--- src/rtl/fetch_pkg.sv ---
// Shared constants and types for the instruction fetch front-end.
package fetch_pkg;

   localparam int                ADDR_W     = 19;
   localparam int                INSTR_W    = 19;
   localparam logic [ADDR_W-1:0] RESET_PC   = 19'h100;
   localparam logic [ADDR_W-1:0] PC_STEP    = 19'h4;
   localparam int                FIFO_DEPTH = 4;

   typedef enum logic [1:0] {
      IDLE = 2'd0,
      REQ  = 2'd1,
      WAIT = 2'd2
   } fetch_state_e;

   typedef struct packed {
      logic [INSTR_W-1:0] instr;
      logic [ADDR_W-1:0]  pc;
   } fetch_entry_t;

endpackage

--- src/rtl/fetch_fifo.sv ---
// Synchronous FIFO of fetch entries; the head comes straight from storage flops, so a push
// is visible one cycle later. Flush empties it and has priority over push/pop.
module fetch_fifo
   import fetch_pkg::*;
#(
   parameter int DEPTH = 4
) (
   input  logic                    clk,
   input  logic                    reset_n,
   input  logic                    push_i,
   input  fetch_entry_t            push_dat_i,
   input  logic                    pop_i,
   input  logic                    flush_i,
   output logic [$clog2(DEPTH):0]  count_o,
   output logic                    head_vld_o,
   output fetch_entry_t            head_dat_o
);

   localparam int PTR_W = $clog2(DEPTH);
   localparam int CNT_W = PTR_W + 1;

   fetch_entry_t     mem_q [DEPTH];
   logic [PTR_W-1:0] wr_ptr_q, wr_ptr_d;
   logic [PTR_W-1:0] rd_ptr_q, rd_ptr_d;
   logic [CNT_W-1:0] count_q, count_d;
   logic             do_push, do_pop;

   assign do_pop  = pop_i && (count_q != '0);
   assign do_push = push_i && (count_q != CNT_W'(DEPTH));

   always_comb begin
      wr_ptr_d = wr_ptr_q;
      rd_ptr_d = rd_ptr_q;
      count_d  = count_q;
      if (flush_i) begin
         wr_ptr_d = '0;
         rd_ptr_d = '0;
         count_d  = '0;
      end else begin
         if (do_push) wr_ptr_d = wr_ptr_q + PTR_W'(1);
         if (do_pop)  rd_ptr_d = rd_ptr_q + PTR_W'(1);
         count_d = count_q + CNT_W'(do_push) - CNT_W'(do_pop);
      end
   end

   always_ff @(posedge clk or negedge reset_n) begin
      if (!reset_n) begin
         wr_ptr_q <= '0;
         rd_ptr_q <= '0;
         count_q  <= '0;
         for (int i = 0; i < DEPTH; i++) mem_q[i] <= '0;
      end else begin
         wr_ptr_q <= wr_ptr_d;
         rd_ptr_q <= rd_ptr_d;
         count_q  <= count_d;
         if (do_push && !flush_i) mem_q[wr_ptr_q] <= push_dat_i;
      end
   end

   assign count_o    = count_q;
   assign head_vld_o = (count_q != '0);
   assign head_dat_o = mem_q[rd_ptr_q];

endmodule

--- src/rtl/instr_fetch_unit.sv ---
// Instruction fetch: one outstanding imem read at a time, gated by FIFO credit; returned words
// reach decode one cycle after rvalid. A redirect flushes the FIFO and discards any in-flight read.
module instr_fetch_unit
   import fetch_pkg::*;
(
   input  logic               clk,
   input  logic               reset_n,
   input  logic               redirect_i,
   input  logic [ADDR_W-1:0]  redirect_pc_i,
   output logic               imem_req_o,
   output logic [ADDR_W-1:0]  imem_addr_o,
   input  logic               imem_gnt_i,
   input  logic               imem_rvalid_i,
   input  logic [INSTR_W-1:0] imem_rdata_i,
   output logic               instr_valid_o,
   output logic [INSTR_W-1:0] instr_o,
   output logic [ADDR_W-1:0]  instr_pc_o,
   input  logic               instr_ready_i,
   output logic               misalign_err_o
);

   localparam int               CNT_W   = $clog2(FIFO_DEPTH) + 1;
   localparam logic [CNT_W-1:0] DEPTH_C = CNT_W'(FIFO_DEPTH);

   fetch_state_e      state_q, state_d;
   logic [ADDR_W-1:0] fetch_ptr_q, fetch_ptr_d;
   logic [ADDR_W-1:0] req_pc_q, req_pc_d;
   logic              discard_q, discard_d;
   logic              misalign_q, misalign_d;

   logic [CNT_W-1:0]  fifo_count;
   logic              fifo_push, fifo_pop, head_vld;
   fetch_entry_t      push_dat, head_dat;

   assign fifo_push = (state_q == WAIT) && imem_rvalid_i && !discard_q && !redirect_i;
   assign fifo_pop  = head_vld && instr_ready_i && !redirect_i;
   assign push_dat  = '{instr: imem_rdata_i, pc: req_pc_q};

   fetch_fifo #(.DEPTH(FIFO_DEPTH)) u_fifo (
      .clk        (clk),
      .reset_n    (reset_n),
      .push_i     (fifo_push),
      .push_dat_i (push_dat),
      .pop_i      (fifo_pop),
      .flush_i    (redirect_i),
      .count_o    (fifo_count),
      .head_vld_o (head_vld),
      .head_dat_o (head_dat)
   );

   always_ff @(posedge clk or negedge reset_n) begin
      if (!reset_n) state_q <= IDLE;
      else          state_q <= state_d;
   end

   always_comb begin
      state_d     = state_q;
      fetch_ptr_d = fetch_ptr_q;
      req_pc_d    = req_pc_q;
      discard_d   = discard_q;
      misalign_d  = misalign_q;
      case (state_q)
         IDLE: begin
            if (redirect_i || (fifo_count < DEPTH_C)) state_d = REQ;
         end
         REQ: begin
            if (imem_gnt_i) begin
               state_d     = WAIT;
               req_pc_d    = fetch_ptr_q;
               fetch_ptr_d = fetch_ptr_q + PC_STEP;
               discard_d   = redirect_i;
            end
         end
         WAIT: begin
            if (imem_rvalid_i) begin
               discard_d = 1'b0;
               // Credit is judged after this push; a same-cycle pop is picked up from IDLE.
               if (redirect_i || ((fifo_count + CNT_W'(fifo_push)) < DEPTH_C)) state_d = REQ;
               else                                                            state_d = IDLE;
            end else if (redirect_i) begin
               discard_d = 1'b1;
            end
         end
         default: state_d = IDLE;
      endcase
      if (redirect_i) begin
         fetch_ptr_d = {redirect_pc_i[ADDR_W-1:2], 2'b00};
         if (|redirect_pc_i[1:0]) misalign_d = 1'b1;
      end
   end

   always_ff @(posedge clk or negedge reset_n) begin
      if (!reset_n) begin
         fetch_ptr_q <= RESET_PC;
         req_pc_q    <= '0;
         discard_q   <= 1'b0;
         misalign_q  <= 1'b0;
      end else begin
         fetch_ptr_q <= fetch_ptr_d;
         req_pc_q    <= req_pc_d;
         discard_q   <= discard_d;
         misalign_q  <= misalign_d;
      end
   end

   always_comb begin
      imem_req_o = (state_q == REQ);
   end

   assign imem_addr_o    = fetch_ptr_q;
   assign instr_valid_o  = head_vld;
   assign instr_o        = head_dat.instr;
   assign instr_pc_o     = head_dat.pc;
   assign misalign_err_o = misalign_q;

endmodule

--- config.mk ---
export PLATFORM = asap7
export DESIGN_NAME = instr_fetch_unit
export DESIGN_NICKNAME = d
export VERILOG_FILES = /design/src/rtl/fetch_pkg.sv /design/src/rtl/fetch_fifo.sv /design/src/rtl/instr_fetch_unit.sv
export SDC_FILE = /design/constraint.sdc
export NUM_CORES = 1
export LEC_CHECK = 0
export BUFFER_PORTS_ARGS = -buffer_cell BUFx2_ASAP7_75t_R
export CORE_MARGIN = 0.75
export CORE_UTILIZATION = 25
export CORNER = BC
export DETAILED_ROUTE_END_ITERATION = 10
export MAX_ROUTING_LAYER = M5
export SYNTH_ARGS = -nofsm -noshare
export SYNTH_HDL_FRONTEND = slang
export SYNTH_SLANG_ARGS = --single-unit
--- constraint.sdc ---
# times in ps, capacitances in fF
create_clock -name clk -period 300 [get_ports clk]
set_input_delay 45 -clock clk [delete_from_list [all_inputs] [get_ports clk]]
set_output_delay 45 -clock clk [all_outputs]
set_load 2 [all_outputs]
# Word-level counts from Yosys, hierarchy flattened
# Index checks and enable logic that the tools add are counted.
# word_totals
reg_bits	201
output_inout_bits	60
in_bits	44
wordCells	85
# op_classes
n_eq_ne	7
reduce_logical	26
bitwise	2
muxes	23
n_lt_le_gt_ge	5
n_addsub	6
# op_table
operator	n
$bwmux 152	1
$mux 38	3
$bmux 38 s2	1
$demux 38 s2	1
$mux 19	3
$add 19x3->19 const B	1
$mux 2	7
$reduce_bool 2->1	5
$logic_and 1x1->1	9
$add 3x1->3	2
$ge 3x3->1 const B	2
$lt 3x3->1 const B	2
$ne 3x3->1 const B	2
$not 2->3	2
$pmux 2 s3	1
$reduce_and 2->1	3
$reduce_and 3->1	2
$add 2x1->2 const B	2
$mux 1	4
$ne 2x2->1 const B	2
$lt 3x1->1 const B	1
$mux 3	1
$reduce_bool 3->1	1
$sub 3x1->3	1
other kinds (8)	10

# Logic depth before layout (Yosys ltp)
# Gate-level depths: netlist of the first run.
# logic_depth
word_depth	10
ltp_mapped	8
ltp_nobuf	7

# By module
# From an unflattened synthesis of the first run, not the netlist that was laid out.
# unflattened
hier_cells	1155
hier_area_um2	156.370
# by_module_without_submodules
module	cells_each	area_per_inst_um2	instances	seq_area_each_um2
fetch_fifo	923	123.551	1	60.274
instr_fetch_unit	232	32.820	1	14.405

# Least setup slack after synthesis of the first run
# No wires, ideal clock.
# synth_timing
path_kind	input port to flip-flop
startpoint	input port redirect_i
endpoint	register u_fifo.count_q[2] (netlist: u_fifo.count_o[2])
n_path_buf	2
setup_ps	14.7
arrival_ps	206.0
cell_stages	8
setup_slack_ps	79.4
path_cell_list	BUFx3 INVx1 BUFx2 AND4x1 FAx1 XNOR2x2 XNOR2x2 AND2x2
# synth_between
elab_chain_cells	6
# synth_rtl
element	line	text
from (decl)	instr_fetch_unit.sv:8	input logic redirect_i,
$logic_not 1->1	instr_fetch_unit.sv:35, instr_fetch_unit.sv:36	
$logic_and 1x1->1	instr_fetch_unit.sv:35	assign fifo_push = (state_q == WAIT) && imem_rvalid_i && !discard_q && !redirect_i;
$logic_and 1x1->1	fetch_fifo.sv:29	assign do_push = push_i && (count_q != CNT_W'(DEPTH));
$add 3x1->3	fetch_fifo.sv:42	count_d = count_q + CNT_W'(do_push) - CNT_W'(do_pop);
$sub 3x1->3	fetch_fifo.sv:42	
$mux 3 (*)	fetch_fifo.sv:35	if (flush_i) begin
net u_fifo.count_d[2]	fetch_fifo.sv:25	logic [CNT_W-1:0] count_q, count_d;
to (signal assigned)	fetch_fifo.sv:55	count_q <= count_d;
to (decl)	fetch_fifo.sv:25	
# Mark *: on every way through the listed nets, which the timed path passes. The rest lies on a longest branch.
# A chain may end at the register's enable or synchronous reset.

# Worst setup path after layout of the first run
# layout_timing
startpoint	register u_fifo.rd_ptr_q[0]
endpoint	output port instr_o[11]
# layout_between
elab_chain_cells	4
# layout_rtl
element	line	text
from (decl)	fetch_fifo.sv:24	logic [PTR_W-1:0] rd_ptr_q, rd_ptr_d;
from (signal assigned)	fetch_fifo.sv:54	rd_ptr_q <= rd_ptr_d;
$not 2->3 (not written as such)	fetch_fifo.sv:62	assign head_dat_o = mem_q[rd_ptr_q];
$bmux 38 s2	fetch_fifo.sv:62	
$mux 38 (not written as such) (2 in a row)	fetch_fifo.sv:62	
to (decl)	instr_fetch_unit.sv:16	output logic [INSTR_W-1:0] instr_o,
# No other way between the ends. The select of a mux whose other input is x is not followed.

==> out/qor_table.md, run 1 <==
| Metric | Reported |
|---|---|
| Fin. Hold Viols | 0 |
| Number of detailed-route iterations in the first pass | 4 |
| Type of element capturing the critical path | output pin |
| Total wire length | 3760 um |
| Clock period minus worst slack | 294 ps |
| Fraction of synthesis flops using an asynchronous set or reset pin | 1.00 |
| Initial standard-cell utilization of the core | 0.253 |
| Max Slew Vio Count | 0 |
| Synthesis warning total | 1 |
| Standby leakage power | 93.6 nW |
| Netlist area before placement | 151 sq um |
| Dominant cell by count in the synthesized netlist | DFFASRHQNx1 |
| Slew of the pin with the lowest slew margin | 177 ps |
| Avg Vias per Cell | 7.39 |
| Top-Level Pins | 104 |
| CP Max Fanout | 43 |
| Number of diodes | 0 |
| Worst path arrival time | 249 ps |
| Portion of synthesized cell area occupied by the leading cell type | 0.475 |
| Most utilized layer in the global route result | M2 |
| Layout Nets | 1,356 |
| Vias in the first global route | 10,100 |
| TritonCTS clock tree | done |
| Insertion delay of the later-clocked pin in the worst-skew pair | 66 ps |
| Ordered list of cells on the worst path | BUFx3, BUFx6f, OA211x2, AO21x1, BUFx2 |
| Average wire length per cell after detail routing | 2.50 um |
| Max-capacitance violation count | 0 |
| Worst Hold Margin | 0.940 ps |
| Die height | 26.1 um |
| First-pass GRT wire length | 5810 um |
| Maximum number of pins on one net before global-route repair | 75 |
| Number of core rows | 90 |
| # clock sinks | 189 |
| Fraction of the core area covered by cells at the end of the flow | 0.295 |
| Total of endpoints with negative setup slack in the final report | 0 |
| Class of the worst hold path | in -> async |
| Proportion of layout cells with a drive suffix above 1 | 0.222 |
| Kind of critical path | reg -> out |
| Grt total ovfl | 0 |
| Starting DRT DRC Count | 263 |
| Area of the placeable core | 596 sq um |
| Grt M4 use | 0.0172 |
| Data required time of the critical path | 255 ps |
| Clock-pin slew on the worst setup and hold paths | 12 ps |
| Die ar. | 679 sq um |
| Setup repair after global routing missed its margin | false |
| GR M2 Demand/Resource | 0.162 |
| Dominant cells by area after synthesis | DFFASRHQNx1 (48%), AND4x1 (10%), AO21x1 (8.6%), AOI21x1 (5.6%), BUFx2 (4.5%) |
| Mean post-synth cell area | 0.142 sq um |
| Count of unresolved DRC violations after routing | 0 |
| Clock root buffer | BUFx8 |
| Clock buffer count from CTS | 17 |
| Port Buffer Count | 99 |
| Post-synthesis cell type with the largest combined area | DFFASRHQNx1 |
| Type of element launching the critical path | flip-flop |
| Dominant synthesized flop cell | DFFASRHQNx1 |
| Cell type of the slowest stage on the worst timing path | DFFASRHQNx1 |
| Number of fill cells | 2,675 |
| Max-slew headroom at the worst pin | 0.446 |
| Signed area change from the synthesized netlist to the final layout | 16.5% |
| Maximum single-stage delay on the critical path | 46 ps |
| Post-synthesis sequential area ratio | 0.475 |
| Power density over cell area | 19,700 mW/mm^2 |
| Max Clock Freq | 3400 MHz |
| Worst clock skew | 10.6 ps |
| Weighted congestion at the end of routability-driven global placement | 0.599 |
| Combined global-route utilization of all metal layers | 0.0884 |
| Number of nets with antenna violations after detailed routing | 0 |
| Post-synthesis cell count | 1,063 |
| Netlist cell types | 38 |
| M3 Usage GRT | 0.137 |
| Setup TNS | 0 ps |
| Synth top cells by count | DFFASRHQNx1 (189), AND4x1 (149), AO21x1 (149) |
| Detailed-route via count | 11,100 |
| Die Span X | 26.1 um |
| Run status | finished, final reports clean |
| HPWL after detailed placement | 2460 um |
| Final period utilization | 0.982 |
| Count of state elements after synthesis | 189 |
| Clk buf depth | 2 |
| Highest ir drop seen on vdd | 5.40 mV |
| Setup fix buffers added after clock tree synthesis | 0 |
| Deepest level of the CTS H-tree | 4 |
==> layout by cell type (no fill, tap or decap), types with 16 or more instances in the layout <==
cell and count:
DFFASRHQNx1 189, AND4x1 149, AND2x2 17, OR2x2 20, TIEHIx1 189, BUFx3 26, NOR2x1 25, OA211x2 39
AO21x1 149, INVx1 123, BUFx16f 16, BUFx2 104, OA21x2 22, OAI21x1 23, AOI21x1 72, NAND2x1 60
==> worst max-delay path: cells and delay by family, from the launching register on <==
kind / cells / cell delay [ps]
DFF: 1 / 46
buffers and inverters: 3 / 60
AOI/OAI and AO/OA: 2 / 58
==> final timing paths <==
check	from	end	slack (ps)	depth (start not counted)
min in group clk	imem_rdata_i[3]	u_fifo.mem_q[60]	4	3
worst max-delay path	u_fifo.rd_ptr_q[0]	instr_o[11]	6	5
max in group asynchronous	reset_n	u_fifo.mem_q[102]	196	2
worst max register to register	u_fifo.count_o[0]	u_fifo.mem_q[104]	61	5
worst min register to register	u_fifo.mem_q[84]	u_fifo.mem_q[84]	38	1
worst min-delay path	reset_n	imem_addr_o[13]	0.9	1
==> registers in the layout (all words and copies together) (netlist names) <==
name / count
discard_q: 1
u_fifo.count_o: 3
u_fifo.rd_ptr_q: 2
u_fifo.mem_q: 144
misalign_err_o: 1
imem_addr_o: 17
req_pc_q: 17
u_fifo.wr_ptr_q: 2
state_q: 2
==> final cells by class <==
| type | instances | area, sq um | share of cell area |
|---|---|---|---|
| Sequential cell | 189 | 71.6 | 0.408 |
| Multi-Input combinational cell | 644 | 65.7 | 0.374 |
| Tap cell | 180 | 5.25 | 0.0299 |
| Tie cell | 193 | 8.44 | 0.0481 |
| Clock inverter | 12 | 1.90 | 0.0108 |
| Inverter | 124 | 5.44 | 0.0310 |
| Timing Repair Buffer | 142 | 11.6 | 0.0662 |
| Clock buffer | 19 | 5.61 | 0.0320 |
==> layer usage <==
metal / vias to the layer above / routed length [um]
M1: 4009 / -
M2: 6414 / 1520
M3: 600 / 1870
M4: 83 / 286
M5: 0 / 81
M6: 0 / 0
M7: - / 0
==> cells by family (layout without fill, tap and decap cells) <==
kind of cell | Yosys count | after routing | share of synthesized area
AOI/OAI and AO/OA | 319 | 319 | 0.222
xor gates and xnor gates | 8 | 8 | 0.00851
adders and majority gates | 1 | 1 | 0.00135
buffers and inverters | 228 | 297 | 0.0880
DFF | 189 | 189 | 0.475
other | 2 | 193 | 0.000580
and+or+nand+nor | 316 | 316 | 0.204
==> power breakdown <==
group          leakage, nW  switching, mW  total, mW  internal (mW)
Sequential            21.9          0.184       1.18          0.996
Combinational         65.1          0.693       1.27          0.580
Clock                 6.64          0.441       1.01          0.568
Total                 93.6           1.32       3.46           2.14
==> metrics by stage <==
| stage | area (sq um) | power (mW) | cells | setup WS [ps] |
|---|---|---|---|---|
| 6_report | 176 | 3.46 | 1503 | 5.53 |
| 5_1_grt | 176 | 3.58 | 1503 | 5.17 |
| 4_1_cts | 176 | 3.48 | 1502 | 0.623 |
| 3_5_place_dp | 168 | 2.47 | 1467 | 67.4 |
| 3_3_place_gp | 168 | 2.47 | 1467 | 69.2 |
| 2_1_floorplan | 159 | 2.14 | 1254 | 79.4 |
==> repair_timing <==
| action | in CTS | in global routing |
|---|---|---|
| resized for setup | 0 | 1 |
| hold buffers | 4 | 1 |
| endpoints found under the hold margin | 4 | 2 |
| endpoints found under the setup margin | 0 | 20 |
(Power assumes the default switching activity.)
==> run 2: changes to the inputs <==
--- a/config.mk
+++ b/config.mk
@@ -11,6 +11,7 @@
 export CORNER = BC
 export DETAILED_ROUTE_END_ITERATION = 10
 export MAX_ROUTING_LAYER = M5
+export SETUP_SLACK_MARGIN = 30.0
 export SYNTH_ARGS = -nofsm -noshare
 export SYNTH_HDL_FRONTEND = slang
 export SYNTH_SLANG_ARGS = --single-unit
==> constraint.sdc (replaced) <==
# times in ps, capacitances in fF
create_clock -name clk -period 300 [get_ports clk]
set_input_delay 60 -clock clk [delete_from_list [all_inputs] [get_ports clk]]
set_output_delay 60 -clock clk [all_outputs]
set_load 2 [all_outputs]
==> out/qor_table.md, run 2 (synthesis gave the netlist of run 1 again) <==
| Metric | Reported | vs previous |
|---|---|---|
| Type of element capturing the critical path | output pin | unchanged |
| CP Max Fanout | 26 | was 43 |
| Dpl ws | 62.4 ps | was 67.4 ps |
| Cell type of the slowest stage on the worst timing path | DFFASRHQNx1 | unchanged |
| Maximum number of pins on one net before global-route repair | 75 | unchanged |
| Number of diodes | 0 | unchanged |
| Clock root buffer | BUFx8 | unchanged |
| Fraction of the core area covered by cells at the end of the flow | 0.299 | was 0.295 |
| Number of detailed-route iterations in the first pass | 4 | unchanged |
| Proportion of layout cells with a drive suffix above 1 | 0.230 | was 0.222 |
| Signed area change from the synthesized netlist to the final layout | 18.1% | was 16.5% |
| Maximum single-stage delay on the critical path | 42 ps | was 46 ps |
| Standby leakage power | 99.1 nW | was 93.6 nW |
| Total M4 wirelength after detailed routing | 336 um | was 286 um |
| Layout Nets | 1,361 | was 1,356 |
| Final worst-path setup slack | 18.4 ps | was 5.53 ps |
| Final period utilization | 0.939 | was 0.982 |
| Initial standard-cell utilization of the core | 0.253 | unchanged |
| Capture point of the worst reg-to-reg path | req_pc_q[17] | was u_fifo.mem_q[104] |
| Number of flip-flops in the largest register | 144 | unchanged |
| Clock-pin slew on the worst setup and hold paths | 12 ps | about the same |
| Detailed-route via count | 11,300 | was 11,100 |
| Run status | finished, final reports clean | unchanged |
| Final Non-Filler Cells | 1,509 | was 1,503 |
| Ordered list of cells on the worst path | BUFx6f, BUFx12, NAND2x1, OA211x2, AO21x1, BUFx2 | was BUFx3, BUFx6f, OA211x2, AO21x1, BUFx2 |
| TritonCTS clock tree | done | unchanged |
| Data required time of the critical path | 240 ps | was 255 ps |
| Power density over cell area | 20,000 mW/mm^2 | was 19,700 mW/mm^2 |
| Most frequent cells in the layout | DFFASRHQNx1 (189), TIEHIx1 (189), AND4x1 (149), AO21x1 (149), INVx1 (121) | was DFFASRHQNx1 (189), TIEHIx1 (189), AND4x1 (149), AO21x1 (149), INVx1 (123) |
| Die ar. | 679 sq um | unchanged |
| R2r setup slk | 54 ps | was 61 ps |
| Highest ir drop seen on vdd | 5.94 mV | was 5.40 mV |
| Top-Level Pins | 104 | unchanged |
| Final design instance area without fill | 178 sq um | was 176 sq um |
| Setup TNS | 0 ps | unchanged |
| Final Total Pwr | 3.57 mW | was 3.46 mW |
| Vias in the first global route | 10,000 | was 10,100 |
| Clk buf depth | 2 | unchanged |
| Placed cell count | 1,463 | was 1,467 |
| Number of nets with antenna violations after detailed routing | 0 | unchanged |
| Total wire length | 3900 um | was 3760 um |
| Number of fill cells | 2,696 | was 2,675 |
| Total of endpoints with negative setup slack in the final report | 0 | unchanged |
| Max-slew headroom at the worst pin | 0.575 | was 0.446 |
| Post-CTS Hold Fix Bufs | 0 | was 4 |
| Slew of the pin with the lowest slew margin | 136 ps | was 177 ps |
| Worst Hold Margin | 8.64 ps | was 0.940 ps |
| Grt total ovfl | 0 | unchanged |
| Deepest level of the CTS H-tree | 4 | unchanged |
| # clock sinks | 189 | unchanged |
| Max-capacitance violation count | 0 | unchanged |
| Depth of the worst register-to-register path | 5 | unchanged |
| Weighted congestion at the end of routability-driven global placement | 0.609 | was 0.599 |
| Reg-to-reg startpoint | state_q[1] | was u_fifo.count_o[0] |
| Die height | 26.1 um | unchanged |
| Worst clock skew | 6.33 ps | was 10.6 ps |
| Type of element launching the critical path | flip-flop | unchanged |
| Area of the placeable core | 596 sq um | unchanged |
| Class of the worst hold path | in -> async | unchanged |
| Capture point of the worst path | instr_o[6] | was instr_o[11] |
| Combined global-route utilization of all metal layers | 0.0905 | was 0.0884 |
| Origin of the worst setup path | u_fifo.rd_ptr_q[0] | unchanged |
| Most flops, register | u_fifo.mem_q | unchanged |
| Sum of M3 wire segment lengths after detailed routing | 1930 um | was 1870 um |
| Insertion delay of the later-clocked pin in the worst-skew pair | 62 ps | was 66 ps |
| Die Span X | 26.1 um | unchanged |
| Fin. Hold Viols | 0 | unchanged |
| Starting DRT DRC Count | 295 | was 263 |
| Clock buffer count from CTS | 17 | unchanged |
| Instance area after placement | 168 sq um | about the same |
| WL M2 | 1540 um | was 1520 um |
| Average wire length per cell after detail routing | 2.58 um | was 2.50 um |
| Setup repair after global routing missed its margin | true | was false |
| Kind of critical path | reg -> out | unchanged |
| Worst path arrival time | 222 ps | was 249 ps |
| Max Slew Vio Count | 0 | unchanged |
| First-pass GRT wire length | 5900 um | was 5810 um |
| Number of core rows | 90 | unchanged |
| Clock period minus worst slack | 282 ps | was 294 ps |
| Count of unresolved DRC violations after routing | 0 | unchanged |
| Port Buffer Count | 99 | unchanged |
| Avg Vias per Cell | 7.50 | was 7.39 |
| Max Clock Freq | 3550 MHz | was 3400 MHz |
| HPWL after detailed placement | 2510 um | was 2460 um |
==> run 2: cell count changes in the layout (fill, tap and decap cells not counted), moves of 2 or more <==
cell | before | now
NAND2x1 | 60 | 56
INVx4 | 1 | 4
BUFx2 | 104 | 89
BUFx6f | 12 | 21
INVx2 | 1 | 3
NAND2x2 | 0 | 4
BUFx3 | 26 | 30
INVx1 | 123 | 121
BUFx12f | 0 | 6
==> run 2: power breakdown <==
part,total [mW],switching (mW),internal (mW),leakage (nW)
registers,1.18,0.187,0.997,21.9
logic,1.39,0.724,0.662,70.7
clock network,0.997,0.438,0.560,6.56
==> run 2: critical path, delay by kind of cell, from the launching register on <==
family                 cells  cell delay, ps
AOI/OAI and AO/OA          2              33
and+or+nand+nor            1              17
buffers and inverters      3              55
DFF                        1              42
==> run 2: worst min-delay path by stage <==
stage | start | end | slack (ps)
2_1_floorplan | reset_n | imem_addr_o[8] | 34
3_3_place_gp | u_fifo.mem_q[91] | u_fifo.mem_q[91] | 38
3_5_place_dp | u_fifo.mem_q[80] | u_fifo.mem_q[80] | 38
4_1_cts | reset_n | imem_addr_o[11] | 6
5_1_grt | reset_n | imem_addr_o[7] | 7
6_report | reset_n | imem_addr_o[11] | 9
==> run 2: cell type report <==
class / count / area (sq um) / share of cell area
clock buffer: 19 / 5.55 / 0.0312
sequential: 189 / 71.6 / 0.402
timing repair buffer: 147 / 14.0 / 0.0787
tap: 180 / 5.25 / 0.0295
inverter: 124 / 5.47 / 0.0307
tie: 193 / 8.44 / 0.0474
clock inverter: 13 / 1.71 / 0.00958
multi-input combinational: 644 / 66.0 / 0.370
==> run 2: what timing repair did <==
action,CTS,global route
gates cloned,9,1
setup buffers,1,3
setup endpoints to repair,37,36
pin swaps,2,1
endpoints found under the hold margin,0,0
gates resized for setup,47,9
==> run 2: layer usage <==
metal	up-vias	share of wire	track usage
M6	0	0	-
M3	725	0.49	0.139
M5	0	0.024	0.0167
M2	6480	0.40	0.167
M7	-	0	-
M1	4020	-	-
M4	92	0.086	0.0164
==> run 3: changes to the inputs <==
--- a/config.mk
+++ b/config.mk
@@ -5,11 +5,11 @@
 export SDC_FILE = /design/constraint.sdc
 export NUM_CORES = 1
 export LEC_CHECK = 0
-export BUFFER_PORTS_ARGS = -buffer_cell BUFx2_ASAP7_75t_R
 export CORE_MARGIN = 0.75
 export CORE_UTILIZATION = 25
 export CORNER = BC
 export DETAILED_ROUTE_END_ITERATION = 10
+export DONT_BUFFER_PORTS = 1
 export MAX_ROUTING_LAYER = M5
 export SETUP_SLACK_MARGIN = 30.0
 export SYNTH_ARGS = -nofsm -noshare
==> out/qor_table.md, run 3 (synthesis gave the netlist of run 1 again) <==
| Metric | Reported | vs previous |
|---|---|---|
| Run status | finished, final reports clean | unchanged |
| Final design instance area without fill | 173 sq um | was 178 sq um |
| Cell type of the slowest stage on the worst timing path | DFFASRHQNx1 | unchanged |
| HPWL after detailed placement | 2360 um | was 2510 um |
| Clk buf depth | 2 | unchanged |
| Ordered list of cells on the worst path | BUFx6f, BUFx12f, BUFx10, OA211x2, AO21x2 | was BUFx6f, BUFx12, NAND2x1, OA211x2, AO21x1, BUFx2 |
| Starting DRT DRC Count | 338 | was 295 |
| Final period utilization | 0.907 | was 0.939 |
| Average wire length per cell after detail routing | 2.81 um | was 2.58 um |
| Worst path arrival time | 212 ps | was 222 ps |
| Combined global-route utilization of all metal layers | 0.0921 | was 0.0905 |
| Die height | 26.1 um | unchanged |
| Worst clock skew | 6.09 ps | was 6.33 ps |
| Area of the placeable core | 596 sq um | unchanged |
| Capture point of the worst reg-to-reg path | u_fifo.mem_q[66] | was req_pc_q[17] |
| Portion of total power attributed to sequential cells | 0.341 | was 0.332 |
| Power density over cell area | 20,100 mW/mm^2 | was 20,000 mW/mm^2 |
| Port Buffer Count | 0 | was 99 |
| Setup TNS | 0 ps | unchanged |
| # clock sinks | 189 | unchanged |
| Total wire length | 4010 um | was 3900 um |
| Number of detailed-route iterations in the first pass | 4 | unchanged |
| Reg-to-reg startpoint | state_q[0] | was state_q[1] |
| Number of core rows | 90 | unchanged |
| Most frequent cells in the layout | DFFASRHQNx1 (189), TIEHIx1 (189), AND4x1 (149), AO21x1 (132), INVx1 (122) | was DFFASRHQNx1 (189), TIEHIx1 (189), AND4x1 (149), AO21x1 (149), INVx1 (121) |
| Type of element launching the critical path | flip-flop | unchanged |
| First-pass GRT wire length | 5810 um | was 5900 um |
| Die Span X | 26.1 um | unchanged |
| Class of the worst hold path | in -> async | unchanged |
| Fraction of the core area covered by cells at the end of the flow | 0.290 | was 0.299 |
| Depth of the worst register-to-register path | 4 | was 5 |
| Deepest level of the CTS H-tree | 4 | unchanged |
| Topmost layer with routed signal wires | M5 | unchanged |
| R2r setup slk | 60 ps | was 54 ps |
| Grt total ovfl | 0 | unchanged |
| Data required time of the critical path | 240 ps | about the same |
| Vias in the first global route | 9,355 | was 10,000 |
| Clock power share | 0.297 | was 0.280 |
| Die ar. | 679 sq um | unchanged |
| Seq. cell area | 71.6 sq um | unchanged |
| Slew of the pin with the lowest slew margin | 206 ps | was 136 ps |
| Setup repair after global routing missed its margin | true | unchanged |
| Clock buffer count from CTS | 17 | unchanged |
| Total of endpoints with negative setup slack in the final report | 0 | unchanged |
| Total M4 wirelength after detailed routing | 411 um | was 336 um |
| Cell internal pwr | 2.16 mW | was 2.22 mW |
| Clock root buffer | BUFx8 | unchanged |
| Max-capacitance violation count | 0 | unchanged |
| Highest ir drop seen on vdd | 5.15 mV | was 5.94 mV |
| Most flops, register | u_fifo.mem_q | unchanged |
| Switching Share | 0.377 | was 0.378 |
| Number of flip-flops in the largest register | 144 | unchanged |
| Number of nets with antenna violations after detailed routing | 0 | unchanged |
| Initial standard-cell utilization of the core | 0.253 | unchanged |
| Avg Vias per Cell | 7.65 | was 7.50 |
| Buffering stage count on the worst path with inverters included | 3 | unchanged |
| Max-slew headroom at the worst pin | 0.355 | was 0.575 |
| Insertion delay of the later-clocked pin in the worst-skew pair | 63 ps | was 62 ps |
| Detailed-route via count | 10,900 | was 11,300 |
| Signed area change from the synthesized netlist to the final layout | 14.5% | was 18.1% |
| Net switching power figure | 1.31 mW | was 1.35 mW |
| Type of element capturing the critical path | output pin | unchanged |
| Top-Level Pins | 104 | unchanged |
| Max Clock Freq | 3670 MHz | was 3550 MHz |
| Fin. Hold Viols | 0 | unchanged |
| Layout Nets | 1,281 | was 1,361 |
| Weighted congestion at the end of routability-driven global placement | 0.599 | was 0.609 |
| Maximum single-stage delay on the critical path | 42 ps | about the same |
| Worst Hold Margin | 1.65 ps | was 8.64 ps |
| Number of diodes | 0 | unchanged |
| Maximum number of pins on one net before global-route repair | 141 | was 75 |
| Logic pwr share | 0.362 | was 0.389 |
| Origin of the worst setup path | u_fifo.rd_ptr_q[0] | unchanged |
| Max Slew Vio Count | 0 | unchanged |
| Kind of critical path | reg -> out | unchanged |
| Clock period minus worst slack | 272 ps | was 282 ps |
| Number of fill cells | 2,568 | was 2,696 |
| Critical path's top delay family | buffers and inverters | unchanged |
| TritonCTS clock tree | done | unchanged |
| WL M2 | 1540 um | about the same |
| Standby leakage power | 95.8 nW | was 99.1 nW |
| Count of unresolved DRC violations after routing | 0 | unchanged |
| Sum of M3 wire segment lengths after detailed routing | 1920 um | was 1930 um |
| Proportion of layout cells with a drive suffix above 1 | 0.193 | was 0.230 |
| Combined area of the multi-input logic cells | 66.2 sq um | was 66.0 sq um |
| Clock-pin slew on the worst setup and hold paths | 12 ps | about the same |
| Instance area after placement | 160 sq um | was 168 sq um |
| CP Max Fanout | 8 | was 26 |
[run 3: cell count changes in the layout (fill, tap and decap cells not counted), sizes merged]
cell and delta:
INV -3, BUF -77, CKINVDC -1
[run 3: worst max path at each step]
stage	to	slack [ps]	depth (start not counted)
after global routing	instr_o[3]	17	5
after floorplan	u_fifo.count_o[2]	64	8
after detailed placement	instr_pc_o[6]	68	4
after global placement	instr_pc_o[6]	71	4
after CTS	instr_pc_o[3]	25	5
final	instr_o[7]	28	5
[run 3: area by class of cell]
class	instances	area share
flip-flops and latches	189	0.415
multi-input cells	644	0.384
tie cells	193	0.0489
repair buffers	67	0.0480
clock buffers	22	0.0356
inverters	124	0.0317
well taps	180	0.0304
clock inverters	9	0.00651
[run 3: through the flow]
stage	std cells	total power, mW	setup WS, ps
after detailed placement	1357	2.29	67.5
after global placement	1357	2.28	70.7
after floorplan	1254	2.14	64.4
after global routing	1428	3.58	16.9
final	1428	3.47	27.8
after CTS	1421	3.44	24.9
[run 3: what timing repair did]
item                                    4_1_cts  5_1_grt
resized for setup                            22        7
setup buffers                                 3        0
gates cloned                                  6        2
hold buffers                                 24        4
endpoints found under the setup margin       36       36
hold endpoints to repair                     98        2
pin swaps                                     2        4
[run 3: power groups by stage]
| stage | Sequential (mW) | Combinational, mW | Clock [mW] |
|---|---|---|---|
| 5_1_grt | 1.19 | 1.32 | 1.07 |
| 2_1_floorplan | 1.15 | 0.993 | 0 |
| 6_report | 1.18 | 1.26 | 1.03 |
| 3_5_place_dp | 1.20 | 1.09 | 0 |
| 3_3_place_gp | 1.19 | 1.09 | 0 |
| 4_1_cts | 1.18 | 1.22 | 1.04 |
[run 3: layer usage]
metal | global-route usage | vias to the layer above
M6 | - | 0
M3 | 0.136 | 692
M1 | - | 3859
M2 | 0.162 | 6267
M7 | - | -
M5 | 0.0238 | 0
M4 | 0.0261 | 110
